===== src/rtl/unit_switch_requester_if.sv =====
// Hand-off bus between the switch requester, both sequencers and the interrupt handler.
// The master modport is the requester; the slave modport is everything around it.
interface unit_switch_requester_if #(
   parameter int OPW = 6
);
   logic           cpu_instr_valid;
   logic [OPW-1:0] cpu_opcode;
   logic [31:0]    cpu_pc;
   logic           fpu_done;
   logic [31:0]    fpu_pc;
   logic           cpu_seq_en;
   logic           fpu_seq_en;
   logic           cpu_int;
   logic           fpu_int;
   logic           stall;
   logic [31:0]    epc;
   logic           owner;
   logic           err;

   modport master (
      input  cpu_instr_valid, cpu_opcode, cpu_pc, fpu_done, fpu_pc,
             cpu_seq_en, fpu_seq_en,
      output cpu_int, fpu_int, stall, epc, owner, err
   );

   modport slave (
      output cpu_instr_valid, cpu_opcode, cpu_pc, fpu_done, fpu_pc,
             cpu_seq_en, fpu_seq_en,
      input  cpu_int, fpu_int, stall, epc, owner, err
   );
endinterface


===== src/rtl/unit_switch_requester.sv =====
// Requesting side of the CPU/FPU hand-off: pulses cpu_int/fpu_int, captures the
// exception PC, stalls until the handler's enable levels confirm, retries, then errors.
module unit_switch_requester #(
   parameter int             OPW       = 6,
   parameter logic [OPW-1:0] FP_OPCODE = OPW'(6'b010001),
   parameter int             PULSE_LEN = 2,   // min 1
   parameter int             TIMEOUT   = 16,  // min 2
   parameter int             MAX_RETRY = 3
) (
   input  logic                     clk,
   input  logic                     reset,
   unit_switch_requester_if.master  bus
);

   localparam int PW = (PULSE_LEN > 1) ? $clog2(PULSE_LEN) : 1;
   localparam int TW = $clog2(TIMEOUT);
   localparam int RW = (MAX_RETRY > 0) ? $clog2(MAX_RETRY + 1) : 1;

   localparam logic [PW-1:0] PULSE_LAST = PW'(PULSE_LEN - 1);
   localparam logic [TW-1:0] TMO_LAST   = TW'(TIMEOUT - 1);
   localparam logic [RW-1:0] RETRY_MAX  = RW'(MAX_RETRY);

   typedef enum logic [2:0] {
      CPU_RUN,
      FPU_RUN,
      REQ,
      WAIT,
      ERR
   } state_t;

   state_t          state_q, state_d;
   logic            dir_q, dir_d;        // 0 = switching to FPU, 1 = switching to CPU
   logic [31:0]     epc_q, epc_d;
   logic            owner_q, owner_d;
   logic [PW-1:0]   pulse_cnt_q, pulse_cnt_d;
   logic [TW-1:0]   tmo_cnt_q, tmo_cnt_d;
   logic [RW-1:0]   retry_cnt_q, retry_cnt_d;

   logic            cpu_int_q, cpu_int_d;
   logic            fpu_int_q, fpu_int_d;
   logic            stall_q, stall_d;
   logic            err_q, err_d;

   logic            cpu_trigger;
   logic            ack;

   assign cpu_trigger = bus.cpu_instr_valid && (bus.cpu_opcode == FP_OPCODE);
   assign ack = dir_q ? (bus.cpu_seq_en && !bus.fpu_seq_en)
                      : (bus.fpu_seq_en && !bus.cpu_seq_en);

   // State register; the interrupt lines are registered from the next-state view so
   // they come straight off flops and line up with the state they belong to.
   // NOTE: sequential state uses non-blocking assignments so every flop samples
   // the pre-edge values, independent of statement order.
   always_ff @(posedge clk or posedge reset) begin
      if (reset) begin
         state_q     <= CPU_RUN;
         dir_q       <= 1'b0;
         epc_q       <= '0;
         owner_q     <= 1'b0;
         pulse_cnt_q <= '0;
         tmo_cnt_q   <= '0;
         retry_cnt_q <= '0;
         cpu_int_q   <= 1'b0;
         fpu_int_q   <= 1'b0;
         stall_q     <= 1'b0;
         err_q       <= 1'b0;
      end else begin
         state_q     <= state_d;
         dir_q       <= dir_d;
         epc_q       <= epc_d;
         owner_q     <= owner_d;
         pulse_cnt_q <= pulse_cnt_d;
         tmo_cnt_q   <= tmo_cnt_d;
         retry_cnt_q <= retry_cnt_d;
         cpu_int_q   <= cpu_int_d;
         fpu_int_q   <= fpu_int_d;
         stall_q     <= stall_d;
         err_q       <= err_d;
      end
   end

   // NOTE: every variable gets a hold default before the case so no path can
   // leave one unassigned and infer a latch.
   always_comb begin
      state_d     = state_q;
      dir_d       = dir_q;
      epc_d       = epc_q;
      owner_d     = owner_q;
      pulse_cnt_d = pulse_cnt_q;
      tmo_cnt_d   = tmo_cnt_q;
      retry_cnt_d = retry_cnt_q;

      unique case (state_q)
         CPU_RUN: begin
            if (cpu_trigger) begin
               state_d     = REQ;
               dir_d       = 1'b0;
               epc_d       = bus.cpu_pc;
               retry_cnt_d = '0;
               pulse_cnt_d = '0;
            end
         end
         FPU_RUN: begin
            if (bus.fpu_done) begin
               state_d     = REQ;
               dir_d       = 1'b1;
               epc_d       = bus.fpu_pc;
               retry_cnt_d = '0;
               pulse_cnt_d = '0;
            end
         end
         REQ: begin
            if (pulse_cnt_q == PULSE_LAST) begin
               state_d   = WAIT;
               tmo_cnt_d = '0;
            end else begin
               pulse_cnt_d = pulse_cnt_q + PW'(1);
            end
         end
         WAIT: begin
            // Acknowledge wins over a timeout landing on the same cycle.
            if (ack) begin
               state_d = dir_q ? CPU_RUN : FPU_RUN;
               owner_d = !dir_q;
            end else if (tmo_cnt_q == TMO_LAST) begin
               if (retry_cnt_q < RETRY_MAX) begin
                  state_d     = REQ;
                  retry_cnt_d = retry_cnt_q + RW'(1);
                  pulse_cnt_d = '0;
               end else begin
                  state_d = ERR;
               end
            end else begin
               tmo_cnt_d = tmo_cnt_q + TW'(1);
            end
         end
         ERR: begin
            state_d = ERR;
         end
         default: begin
            state_d = CPU_RUN;
         end
      endcase
   end

   always_comb begin
      cpu_int_d = (state_d == REQ) && !dir_d;
      fpu_int_d = (state_d == REQ) &&  dir_d;
      stall_d   = (state_d == REQ) || (state_d == WAIT) || (state_d == ERR);
      err_d     = (state_d == ERR);
   end

   assign bus.cpu_int = cpu_int_q;
   assign bus.fpu_int = fpu_int_q;
   assign bus.stall   = stall_q;
   assign bus.epc     = epc_q;
   assign bus.owner   = owner_q;
   assign bus.err     = err_q;

endmodule


===== src/flat_wrapper.sv =====
// flat-port wrapper written by rule: the top's interface ports become plain ports
module unit_switch_requester_flat 
#(
   parameter int             OPW       = 6,
   parameter logic [OPW-1:0] FP_OPCODE = OPW'(6'b010001),
   parameter int             PULSE_LEN = 2,           
   parameter int             TIMEOUT   = 16,          
   parameter int             MAX_RETRY = 3
)
  (clk, reset, bus_cpu_instr_valid, bus_cpu_opcode, bus_cpu_pc, bus_fpu_done, bus_fpu_pc, bus_cpu_seq_en, bus_fpu_seq_en, bus_cpu_int, bus_fpu_int, bus_stall, bus_epc, bus_owner, bus_err);
  unit_switch_requester_if #(.OPW(OPW)) bus_i ();
  input  logic clk;
  input  logic reset;
  input wire logic [$bits(bus_i.cpu_instr_valid)-1:0] bus_cpu_instr_valid;
  input wire logic [$bits(bus_i.cpu_opcode)-1:0] bus_cpu_opcode;
  input wire logic [$bits(bus_i.cpu_pc)-1:0] bus_cpu_pc;
  input wire logic [$bits(bus_i.fpu_done)-1:0] bus_fpu_done;
  input wire logic [$bits(bus_i.fpu_pc)-1:0] bus_fpu_pc;
  input wire logic [$bits(bus_i.cpu_seq_en)-1:0] bus_cpu_seq_en;
  input wire logic [$bits(bus_i.fpu_seq_en)-1:0] bus_fpu_seq_en;
  output wire logic [$bits(bus_i.cpu_int)-1:0] bus_cpu_int;
  output wire logic [$bits(bus_i.fpu_int)-1:0] bus_fpu_int;
  output wire logic [$bits(bus_i.stall)-1:0] bus_stall;
  output wire logic [$bits(bus_i.epc)-1:0] bus_epc;
  output wire logic [$bits(bus_i.owner)-1:0] bus_owner;
  output wire logic [$bits(bus_i.err)-1:0] bus_err;
  assign bus_i.cpu_instr_valid = bus_cpu_instr_valid;
  assign bus_i.cpu_opcode = bus_cpu_opcode;
  assign bus_i.cpu_pc = bus_cpu_pc;
  assign bus_i.fpu_done = bus_fpu_done;
  assign bus_i.fpu_pc = bus_fpu_pc;
  assign bus_i.cpu_seq_en = bus_cpu_seq_en;
  assign bus_i.fpu_seq_en = bus_fpu_seq_en;
  assign bus_cpu_int = bus_i.cpu_int;
  assign bus_fpu_int = bus_i.fpu_int;
  assign bus_stall = bus_i.stall;
  assign bus_epc = bus_i.epc;
  assign bus_owner = bus_i.owner;
  assign bus_err = bus_i.err;
  unit_switch_requester #(.OPW(OPW), .FP_OPCODE(FP_OPCODE), .PULSE_LEN(PULSE_LEN), .TIMEOUT(TIMEOUT), .MAX_RETRY(MAX_RETRY)) u_core (.clk(clk), .reset(reset), .bus(bus_i));
endmodule

===== config.mk =====
export PLATFORM = asap7
export DESIGN_NAME = unit_switch_requester_flat
export DESIGN_NICKNAME = d
export VERILOG_FILES = /design/src/rtl/unit_switch_requester_if.sv /design/src/rtl/unit_switch_requester.sv /design/src/flat_wrapper.sv
export SDC_FILE = /design/constraint.sdc
export NUM_CORES = 1
export LEC_CHECK = 0
export ABC_CLOCK_PERIOD_IN_PS = 955
export BUFFER_PORTS_ARGS = -buffer_cell BUFx3_ASAP7_75t_R
export CORE_MARGIN = 3
export CORE_UTILIZATION = 51
export CORNER = TC
export DETAILED_ROUTE_END_ITERATION = 6
export PLACE_DENSITY = 0.77
export SYNTH_ARGS = -nofsm -noshare
export SYNTH_HDL_FRONTEND = slang
export SYNTH_SLANG_ARGS = --single-unit

===== constraint.sdc =====
# times in ps, capacitances in fF
create_clock -name clk -period 955 [get_ports clk]
set_clock_uncertainty 20 [all_clocks]
set_input_delay 143.25 -clock clk [delete_from_list [all_inputs] [get_ports clk]]
set_output_delay 143.25 -clock clk [all_outputs]
set_load 5 [all_outputs]

==> flow_results.org, run 1 <==
** Yosys
- Fraction of the yosys area taken by sequential cells :: 43.8%
- Seq cells post-synth :: 47
- The most common cell in the synthesized netlist is AO21x1_ASAP7_75t_R.
- The synthesized design spends more area on one cell type than any other, namely DFFASRHQNx1_ASAP7_75t_R.
- Synth Instances :: around 320
- The synthesized design devotes to its leading area cell type between 40 and 50% of total area.
- Top area cells in the synthesized netlist :: DFFASRHQNx1_ASAP7_75t_R 44%, AO21x1_ASAP7_75t_R 15%, OA21x2_ASAP7_75t_R 8.5%, AND3x1_ASAP7_75t_R 8.2%, INVx1_ASAP7_75t_R 5.3%
- Total standard cell area after synthesis :: roughly 40 sq um
- Number of library cell types mapped by synthesis :: 33
- In the synthesized netlist the async set-or-reset flop fraction comes to between 90% and 100%.
- For this run, the number of Yosys warnings is 1.
- Main flop type after synthesis :: DFFASRHQNx1_ASAP7_75t_R
- Most used standard cells in the synthesized netlist :: 72 x AO21x1_ASAP7_75t_R, 49 x INVx1_ASAP7_75t_R, 47 x DFFASRHQNx1_ASAP7_75t_R
- Each instance of the synthesized netlist takes up on average 0.129 sq um.

** STA
- In this run the tightest slew margin relative to its limit is 18.1%.
- The number of slew-limit violations in the final report is 0.
- The tightest hold path in the finished design has a slack of between 40 and 50 ps.
- Post-route clock period utilization :: a little under 60%
- RSZ-0062 raised after global routing :: no
- Shortest clock period the worst path allows after layout :: 551 ps
- Setup violations remaining at the end of the flow were counted as 0.
- Total count of hold-check failures in the final report :: 0
- For the pin with the worst max-slew slack, the measured transition is 262 ps.
- Summed over all failing endpoints, the final setup total negative slack is 0 ps.
- Static timing analysis puts the maximum clock frequency at 1820 MHz.

** Global routing
- Largest net degree at the start of global routing :: between 60 and 70
- GR Overflow Total :: 0
- First-pass GRT wire length :: approximately 1700 um
- The via count of the first global-routing pass was 3180.
- Global routing used 5.80% of the available tracks across all layers.

** Clock tree
- Max H-tree Level :: 2
- TritonCTS built the clock tree.
- Clock slew at the register clock pins of the worst setup and hold paths :: between 40 and 50 ps
- Clk sinks :: 47
- Resize count post-CTS :: 0
- CTS Buffer Depth :: 2
- Post-CTS timing repair inserted 0 buffers for setup.
- Clock Latency Late Sink :: approximately 58 ps
- CTS buffer count :: 5
- Buffers inserted to repair hold after CTS numbered 0.
- Master cell of the clock root buffer :: BUFx2_ASAP7_75t_R

** Routing
- Residual DRC :: 0
- Wire length on M3 :: between 400 and 500 um
- The detailed router used layers up to and including M5.
- First-pass detailed-route iteration total :: 4
- DR WL M4 :: 183 um
- For this block, the initial DRC count from the detailed router was a little over 70.
- Once detail routing completed, the nets flagged for antenna violations numbered 0.
- Total wire length after detailed routing :: 1110 um
- Routed len/inst :: ~2.1 um
- Sum of routed wire segments on M2 :: roughly 340 um
- Post-DR vias/cell :: ~6.5
- Vias after detailed routing :: roughly 3400

** Critical path
- Arrival time at the worst endpoint :: ~570 ps
- By startpoint and endpoint, the worst setup path is classified as reg2reg.
- Sort of element at the end of the critical path :: flop
- Of all nets on the critical path, the largest fanout is 40.
- The worst setup path is launched from a flop.
- Data on the critical path is required at its endpoint by around 970 ps.

** Layout
- Once layout is done, the placed cells without fillers occupy approximately 53 sq um.
- Relative to the synthesized area, the layout overhead comes to 30.5%.
- The repair_antennas step left the layout with diodes totalling 0.
- Area taken by flip-flops and latches :: 17.8 sq um
- In the final layout, the share of cells above drive strength 1 is between 30% and 40%.
- Fin cells :: around 520
- The final layout contains ~530 nets.
- The multi-input combinational cells in the finished layout cover a total of approximately 19 sq um.
- Fin util :: about 69%
- Fillcell total :: about 450

** Run status
- Status :: complete, no violations

** Power
- The analysis attributes to net switching a power of ~0.00016 W.
- Combinational logic is responsible for 63.3% of the overall power.
- VDD sags by at most approximately 1.7 mV.
- Switching part of the total :: a little over two fifths
- Dividing total power by cell area gives a power density of ~6800 nW/um^2.
- P_int :: ~0.00020 W
- In this run, the clock network consumes 7.2% of the power.
- Leakage power :: approximately 38 nW
- Per report_power, the sequential group accounts for between 20% and 30% of the total.

** Placed design
- Buffers placed on the I/O ports in this run total 112.
- Routability-driven placement finished with a final weighted congestion of 0.531.
- # placed instances :: around 500
- Summing all placed instances gives a cell area of 52.5 sq um.
- Detailed placement ended at an HPWL of between 800 and 900 um.

** Die
- Row Count :: 32
- The die is 14.9 um wide.
- After floorplanning, the core was sized to cover between 70 and 80 sq um.
- Die height :: approximately 15 um
- The die covers 223 sq um.
- Starting density of the core :: 52.9%
- Number of top-level pins :: roughly 110

** Flow run
- Number of max-cap violations :: 0

** Hold path
- The path class of the tightest hold or removal check is reg2reg.
==> cell usage in the layout, fill, tap and decap left out, types with 2 or more instances in the layout <==
cell type,count
BUFx3_ASAP7_75t_R,112
AO21x1_ASAP7_75t_R,72
INVx1_ASAP7_75t_R,48
DFFASRHQNx1_ASAP7_75t_R,47
TIEHIx1_ASAP7_75t_R,47
AND3x1_ASAP7_75t_R,38
OA21x2_ASAP7_75t_R,34
AND2x2_ASAP7_75t_R,6
NOR2x1_ASAP7_75t_R,5
OR3x1_ASAP7_75t_R,5
BUFx2_ASAP7_75t_R,5
AND5x1_ASAP7_75t_R,3
NAND2x1_ASAP7_75t_R,3
AND4x2_ASAP7_75t_R,3
OAI21x1_ASAP7_75t_R,3
AO32x1_ASAP7_75t_R,3
INVx3_ASAP7_75t_R,3
INVx2_ASAP7_75t_R,2
INVx4_ASAP7_75t_R,2
NOR3x1_ASAP7_75t_R,2
NAND2x2_ASAP7_75t_R,2
AO221x2_ASAP7_75t_R,2
OR2x2_ASAP7_75t_R,2
==> registers in the layout, summed over array words and instances (netlist names), 2 cells and up <==
| signal | cells |
|---|---|
| u_core.retry_cnt_q | 2 |
| u_core.bus.epc | 32 |
| u_core.state_q | 2 |
| u_core.tmo_cnt_q | 4 |
==> power by group through the flow <==
stage / Sequential (W) / Clock (W) / Combinational (W)
floorplan: 0.000106 / 0 / 0.000185
global placement: 0.000109 / 0 / 0.000230
detailed placement: 0.000109 / 0 / 0.000231
CTS: 0.000107 / 0.0000267 / 0.000232
global route: 0.000108 / 0.0000279 / 0.000240
finish: 0.000107 / 0.0000262 / 0.000230
==> stage by stage <==
| stage | total power, W | setup slack, ps |
|---|---|---|
| after floorplan | 0.000291 | 581 |
| after global placement | 0.000338 | 387 |
| after detailed placement | 0.000340 | 381 |
| after CTS | 0.000365 | 408 |
| after global routing | 0.000376 | 375 |
| final | 0.000363 | 404 |
==> kinds of logic (layout without fill, tap and decap cells) <==
kind of cell / after synthesis / after routing / share of synthesized area (%)
other cells: 1 / 47 / 0.107
compound gates: 118 / 118 / 28.2
buf+inv: 76 / 172 / 10.4
flops: 47 / 47 / 43.8
simple gates: 74 / 74 / 17.5
==> area by class of cell <==
class / count / area share (%)
sequential: 47 / 33.5
clock buffer: 5 / 0.686
clock inverter: 3 / 0.439
tie: 47 / 3.87
inverter: 52 / 4.47
timing repair buffer: 112 / 18.4
tap: 64 / 3.51
multi-input combinational: 192 / 35.0
==> metal layers <==
| metal | vias up | track usage (%) |
|---|---|---|
| M7 | - | 0 |
| M5 | 0 | 3.98 |
| M2 | 1775 | 10.3 |
| M4 | 73 | 4.19 |
| M1 | 1306 | - |
| M3 | 260 | 10.4 |
| M6 | 0 | 0 |
==> worst max-delay path, stage by stage (launching register included) <==
cell and delay [ps]:
DFFASRHQNx1_ASAP7_75t_R 90, INVx2_ASAP7_75t_R 64, AO21x1_ASAP7_75t_R 119, NAND2x1_ASAP7_75t_R 163
OA21x2_ASAP7_75t_R 54
==> final timing paths <==
| kind | startpoint | endpoint | slack (ps) | cells past startpoint |
|---|---|---|---|---|
| setup / recovery | u_core.state_q[0] | u_core.bus.epc[6] | 404 | 4 |
| hold / removal | u_core.pulse_cnt_q | u_core.pulse_cnt_q | 49 | 2 |
| setup reg to reg | u_core.state_q[0] | u_core.bus.epc[6] | 404 | 4 |
| hold reg to reg | u_core.pulse_cnt_q | u_core.pulse_cnt_q | 49 | 2 |
| max in group asynchronous | reset | u_core.bus.epc[10] | 766 | 2 |
| min in group asynchronous | reset | u_core.bus.epc[25] | 108 | 2 |
Power figures use the tool's default switching activity.
==> run 2, diff against run 1 <==
--- a/config.mk
+++ b/config.mk
@@ -5,13 +5,13 @@
 export SDC_FILE = /design/constraint.sdc
 export NUM_CORES = 1
 export LEC_CHECK = 0
-export ABC_CLOCK_PERIOD_IN_PS = 955
+export ABC_CLOCK_PERIOD_IN_PS = 500
 export BUFFER_PORTS_ARGS = -buffer_cell BUFx3_ASAP7_75t_R
 export CORE_MARGIN = 3
-export CORE_UTILIZATION = 51
+export CORE_UTILIZATION = 46
 export CORNER = TC
 export DETAILED_ROUTE_END_ITERATION = 6
-export PLACE_DENSITY = 0.77
+export PLACE_DENSITY = 0.74
 export SYNTH_ARGS = -nofsm -noshare
 export SYNTH_HDL_FRONTEND = slang
 export SYNTH_SLANG_ARGS = --single-unit
==> constraint.sdc (replaced) <==
# times in ps, capacitances in fF
create_clock -name clk -period 500 [get_ports clk]
set_clock_uncertainty 20 [all_clocks]
set_input_delay 75 -clock clk [delete_from_list [all_inputs] [get_ports clk]]
set_output_delay 75 -clock clk [all_outputs]
set_load 5 [all_outputs]
==> run 2 against run 1 <==
  * Non-clock buffer count grew 5
  * Clock-buffer cell count grew 2
  * Clock power grew 130%
  * Largest cell class unchanged
  * Largest power group unchanged
==> flow_results.org, run 2 (same netlist as run 1, synthesis figures left out) <==
** Die
- The region available for standard cell placement spans 83.2 sq um.
- In this run the core area contains 33 standard-cell rows.
- Overall die area :: about 240 sq um
- Die boundary width :: approximately 15 um
- Die height :: between 15 and 20 um
- Number of top-level pins :: 113
- The initial utilization of the core area, before any placement, comes to 48.9%.

** Clock tree
- After clock tree synthesis, the setup repair step added 0 buffers.
- After clock tree synthesis, the repair step resized 0 gates.
- Clock tree from TritonCTS :: done
- For this design, the CTS-stage hold fixing added 0 buffers.
- For this design, the sink count on the clock tree is 47.
- CTS Buffer Depth :: 2
- Master cell of the clock root buffer :: BUFx2_ASAP7_75t_R
- TritonCTS created 5 clock buffers.
- Clock Latency Late Sink :: 57 ps
- Clock-pin slew was measured on the worst setup and hold paths at around 44 ps.
- The H-tree was split into 2 levels.

** Layout
- The number of antenna diodes in the final layout is 0.
- The net count of the finished layout is between 500 and 600.
- Signed area change from the synthesized netlist to the final layout :: 32.1%
- The top cell types in the final layout, fill and taps aside, are 117 x BUFx3_ASAP7_75t_R, 72 x AO21x1_ASAP7_75t_R, 48 x INVx1_ASAP7_75t_R, 47 x DFFASRHQNx1_ASAP7_75t_R, 47 x TIEHIx1_ASAP7_75t_R.
- Ratio of cells with drive above 1 in the final layout :: between 30 and 40%
- The library cell used most frequently in the layout, excluding fill and tap cells, is BUFx3_ASAP7_75t_R.
- The register with the most flip-flops in the layout has 32 of them.

** Global routing
- First-pass GRT wire length :: between 1500 and 2000 um
- Entering global routing, the biggest net connects 66 pins.
- Across every metal layer, demand over resource in global routing totals under 10%.
- The via count of the first global-routing pass is 3152.
- GR Overflow Total :: 0

** Routing
- Initial DRC count :: 81
- DR WL M4 :: around 180 um
- After detailed routing, the total wire length is about 1200 um.
- Wire length on M3 :: roughly 510 um
- In the routed design, unresolved DRC markers number 0.
- The detailed router put a total of between 300 and 400 um of wire on M2.
- The pre-antenna-repair detailed-routing pass consisted of 4 iterations.
- Vias after detailed routing :: ~3400
- Routed len/inst :: 2.21 um
- Post-DR vias/cell :: 6.49
- Count of antenna-violating nets left after detailed routing :: 0

** Critical path
- Data arrives at the worst endpoint at 393 ps.
- CP cell instances :: INVx2 -> NAND2x1 -> BUFx3 -> AO21x1 -> OA21x2
- Biggest cell delay along the critical path :: slightly below 100 ps
- Maximum net fanout on the critical path :: 22
- Startpoint kind of the worst setup timing path :: flop
- Worst EP required :: roughly 520 ps
- Together, buffers and inverters on the worst path number 2.
- Crit path max-delay family :: buffers and inverters
- The worst setup path is captured at a flop.
- The slowest stage of the critical path belongs to the cell NAND2x1_ASAP7_75t_R.
- The critical path is of the reg2reg type.

** Placed design
- PortBufs :: approximately 110
- Routability congestion estimate :: about 0.54
- Detailed placement finished with a half-perimeter wire length of between 900 and 1000 um.
- Minimum setup slack after placement :: 136 ps

** Flow run
- The tool flagged a number of max-cap violations equal to 0.

** STA
- Across all hold checks on the routed design, the worst slack comes to roughly 19 ps.
- Shortest clock period the worst path allows after layout :: approximately 370 ps
- Derived from the worst setup path, the maximum achievable clock frequency is between 2000 and 3000 MHz.
- In this run the tightest slew margin relative to its limit is 34.7%.
- Setup violations remaining at the end of the flow were counted as 0.
- The number of slew-limit violations in the final report came to 0.
- At the pin with the least slew margin, the transition time is 209 ps.
- The number of hold-slack violations in the final timing report was 0.
- RSZ-0062 raised after global routing :: no
- Slack of the critical path :: between 100 and 150 ps
- Accumulated negative setup slack :: 0 ps
- Dividing the final minimum period by the clock period gives 74.5%.

** Power
- VDD sags by at most around 3.4 mV.
- Proportion of power drawn by combinational gates :: a little over three fifths
- The share of total power dissipated in sequential elements is just under 30%.
- The share of total power dissipated in the clock network is 8.4%.
- Switching part of the total :: about 43%
- For this design the total switching power over the nets is between 0.0003 and 0.0004 W.
- P_int :: a little over 0.0004 W
- In this run the power density over the cells is around 13000 nW/um^2.
- In this run the static leakage power is just under 40 nW.

** Run status
- Status :: complete, no violations

** Hold path
- The worst hold path belongs to the class in2reg.
==> run 2: path summary, 6_finish.rpt <==
path | start | end | slack (ps) | depth (start not counted)
min in group asynchronous | reset | u_core.bus.epc[25] | 41 | 2
max in group asynchronous | reset | u_core.retry_cnt_q[0] | 378 | 2
max reg2reg | u_core.state_q[0] | u_core.bus.epc[5] | 127 | 5
max | u_core.state_q[0] | u_core.bus.epc[5] | 127 | 5
min | bus_fpu_done | u_core.dir_q | 19 | 3
min reg2reg | u_core.pulse_cnt_q | u_core.pulse_cnt_q | 48 | 2
==> run 2: power by group through the flow <==
stage / clock network [W] / registers [W] / logic, W
4_1_cts: 0.0000600 / 0.000204 / 0.000447
3_5_place_dp: 0 / 0.000209 / 0.000446
5_1_grt: 0.0000630 / 0.000207 / 0.000465
3_3_place_gp: 0 / 0.000208 / 0.000443
2_1_floorplan: 0 / 0.000203 / 0.000353
6_report: 0.0000594 / 0.000204 / 0.000442
==> run 2: worst reg2reg max path, stage delays in order, from the launching register on <==
cell and delay (ps):
DFFASRHQNx1_ASAP7_75t_R 88, INVx2_ASAP7_75t_R 49, NAND2x1_ASAP7_75t_R 98, BUFx3_ASAP7_75t_R 55, AO21x1_ASAP7_75t_R 26, OA21x2_ASAP7_75t_R 21
==> run 2: final cells by class <==
| cell class | instances | area (sq um) |
|---|---|---|
| tie | 47 | 2.06 |
| inverter | 52 | 2.38 |
| tap | 66 | 1.92 |
| sequential | 47 | 17.8 |
| clock buffer | 7 | 0.744 |
| multi-input combinational | 192 | 18.6 |
| fill | 501 | 29.5 |
| timing repair buffer | 117 | 10.2 |
==> run 2: metrics by stage <==
step	instance area [sq um]	total power, W	util [%]	cells
after floorplan	42.7	0.000556	-	362
after global placement	53.0	0.000651	63.7	521
after detailed placement	53.0	0.000654	63.7	521
after CTS	53.8	0.000711	64.6	528
after global routing	53.8	0.000735	64.6	528
final	53.8	0.000706	64.6	528
==> run 2: metal layers <==
layer  track usage (%)  vias up  part of all wire (%)
M7                   0        -                     0
M6                   0        0                     0
M5                3.68        0                   9.5
M4                4.15       71                    15
M3                10.0      228                    43
M2                10.4     1812                    32
M1                   -     1315                     -
==> run 3, diff against run 2 <==
--- a/config.mk
+++ b/config.mk
@@ -5,7 +5,7 @@
 export SDC_FILE = /design/constraint.sdc
 export NUM_CORES = 1
 export LEC_CHECK = 0
-export ABC_CLOCK_PERIOD_IN_PS = 500
+export ABC_CLOCK_PERIOD_IN_PS = 315
 export BUFFER_PORTS_ARGS = -buffer_cell BUFx3_ASAP7_75t_R
 export CORE_MARGIN = 3
 export CORE_UTILIZATION = 46
==> constraint.sdc (replaced) <==
# times in ps, capacitances in fF
create_clock -name clk -period 315 [get_ports clk]
set_clock_uncertainty 20 [all_clocks]
set_input_delay 47.25 -clock clk [delete_from_list [all_inputs] [get_ports clk]]
set_output_delay 47.25 -clock clk [all_outputs]
set_load 5 [all_outputs]
==> run 3 against run 2 <==
  * Non-clock buffer count grew 47
  * Wire length hardly changed
  * Critical endpoint is now u_core.tmo_cnt_q[3]
  * Highest routed layer unchanged
  * Combinational power grew 71%
==> flow_results.org, run 3 (same netlist as run 1, synthesis figures left out) <==
** Run status
- Status :: complete, no violations

** Power
- P per Cell Area :: 20200 nW/um^2
- Summed over all cells, the static leakage comes to about 45 nW.
- Power, Total :: between 0.001 and 0.0015 W
- IR analysis of the VDD net gives a maximum drop of 5.67 mV.

** Die
- Die height :: between 15 and 20 um
- Row Count :: 33
- Overall die area :: between 200 and 250 sq um
- During I/O placement, the number of pins put on the boundary was approximately 110.
- From left edge to right edge, the die measures approximately 15 um.
- Once the floorplan was initialized, standard cells occupied 48.9% of the core.
- In this run the standard cell core region covers ~83 sq um.

** Routing
- The first routing iteration left 159 violations.
- After detailed routing, the total wire length is roughly 1200 um.
- Routed len/inst :: ~2.0 um
- Across all layers, the routed design uses ~3600 vias.
- Post-DR vias/cell :: a little over 6
- The detail route stage leaves a number of antenna-violating nets equal to 0.
- The first TritonRoute pass finished after 3 iterations.
- Residual DRC :: 0

** STA
- Shortest clock period the worst path allows after layout :: roughly 300 ps
- Slack of the critical path :: about 7.4 ps
- Worst Max-Slew Pin Slew :: roughly 210 ps
- The number of slew-limit violations in the final report came to 0.
- RSZ-0062 raised after global routing :: no
- The number of hold-slack violations in the final timing report is 0.
- Timing would allow up to roughly 3300 MHz.
- In the finished design, the share of the clock period the worst path needs comes to 97.6%.
- Smallest hold slack :: approximately 3.7 ps
- Final setup fails :: 0
- Summed over all failing endpoints, the final setup total negative slack is 0 ps.
- In this run the tightest slew margin relative to its limit is a little over a third.

** Clock tree
- Clock slew at the register clock pins of the worst setup and hold paths :: between 40 and 50 ps
- Master cell of the clock root buffer :: BUFx2_ASAP7_75t_R
- In this run the deepest clock path goes through 2 buffers.
- Clock Latency Late Sink :: 56 ps
- Max H-tree Level :: 2
- Clk sinks :: 47
- TritonCTS built the clock tree.
- CTS buffer count :: 5

** Critical path
- Worst EP required :: between 300 and 400 ps
- For the worst setup path, the data arrival time is approximately 350 ps.
- Setup Crit Path Kind :: reg2reg
- STA classifies the critical path endpoint as a flop.
- Startpoint kind of the worst setup timing path :: flop
- For flop-to-flop paths, the worst setup slack is between 7 and 8 ps.
- The most critical setup path has its startpoint at u_core.tmo_cnt_q[1].
- The worst register-to-register path begins at u_core.tmo_cnt_q[1].
- Maximum net fanout on the critical path :: 5

** Layout
- Flip-flop count of the largest register, all copies and words added :: 32
- Most frequent cells in the layout :: 134 x BUFx3_ASAP7_75t_R, 72 x AO21x1_ASAP7_75t_R, 48 x INVx1_ASAP7_75t_R, 47 x DFFASRHQNx1_ASAP7_75t_R, 47 x TIEHIx1_ASAP7_75t_R
- N_diodes :: 0
- Fillcell total :: between 400 and 500
- Ratio of cells with drive above 1 in the final layout :: 44.9%
- Signed area change from the synthesized netlist to the final layout :: 41.7%
- Leaving out fill and tap cells, the most frequent cell in the layout is BUFx3_ASAP7_75t_R.
- In the final design database the tool counted 585 nets.

** Placed design
- Minimum setup slack after placement :: between 8 and 9 ps
- PortBufs :: approximately 110
- Half-perimeter wire length after placement :: approximately 920 um
- Routability congestion estimate :: 0.523

** Global routing
- Via count of the first global-routing pass :: 3286
- GR Overflow Total :: 0
- Global-route usage over all layers :: under 10%
- Entering global routing, the biggest net connects 48 pins.
- The first global-routing pass estimated about 1800 um of wire.

** Hold path
- Hold path start :: bus_cpu_pc[19]
- The worst hold path belongs to the class in2reg.

** Flow run
- Number of max-cap violations :: 0
[run 3: timing repair]
action	in CTS	in global routing
hold endpoints to repair	8	19
setup buffers	0	1
gates resized for setup	0	2
hold buffers	8	19
endpoints found under the setup margin	0	4
[run 3: per-stage QoR]
step                util [%]  instance area [sq um]  cells
finish                  69.3                   57.7    576
global route            69.3                   57.7    576
CTS                     67.4                   56.1    556
detailed placement      65.8                   54.8    540
global placement        65.8                   54.8    540
floorplan                  -                   42.7    362
[run 3: area by class of cell]
cell class / count / area, sq um / share of cell area (%)
multi-input cells: 192 / 18.7 / 32.4
flip-flops and latches: 47 / 17.8 / 30.9
repair buffers: 164 / 14.1 / 24.5
clock buffers: 7 / 0.642 / 1.11
inverters: 52 / 2.38 / 4.12
well taps: 66 / 1.92 / 3.34
tie cells: 47 / 2.06 / 3.57
clock inverters: 1 / 0.0875 / 0.152
[run 3: worst paths after layout]
path,to,cells after the start
min,u_core.bus.epc[19],3
min in group asynchronous,u_core.bus.epc[13],2
max reg2reg,u_core.tmo_cnt_q[3],6
max in group asynchronous,u_core.bus.owner,2
max,u_core.tmo_cnt_q[3],6
min reg2reg,u_core.pulse_cnt_q,2
[run 3: critical path: stages, from the launching register on]
cell	delay, ps
DFFASRHQNx1_ASAP7_75t_R	81
OR4x2_ASAP7_75t_R	55
AO32x1_ASAP7_75t_R	36
NAND3x1_ASAP7_75t_R	24
AOI22x1_ASAP7_75t_R	27
AND5x1_ASAP7_75t_R	34
OR3x2_ASAP7_75t_R	33
[run 3: per-layer routing]
layer	part of all wire (%)	global-route usage [%]	wire (um)	vias to the layer above
M7	0	0	0	-
M6	0	0	0	0
M5	11	3.72	124	0
M4	16	4.40	187	68
M3	41	9.76	483	233
M2	32	10.4	372	1847
M1	-	-	-	1410
[run 3: report_power, final]
| group | total, W | switching (W) | internal (W) |
|---|---|---|---|
| Sequential | 0.000318 | 0.0000321 | 0.000286 |
| Combinational | 0.000755 | 0.000403 | 0.000352 |
| Clock | 0.0000910 | 0.0000568 | 0.0000342 |
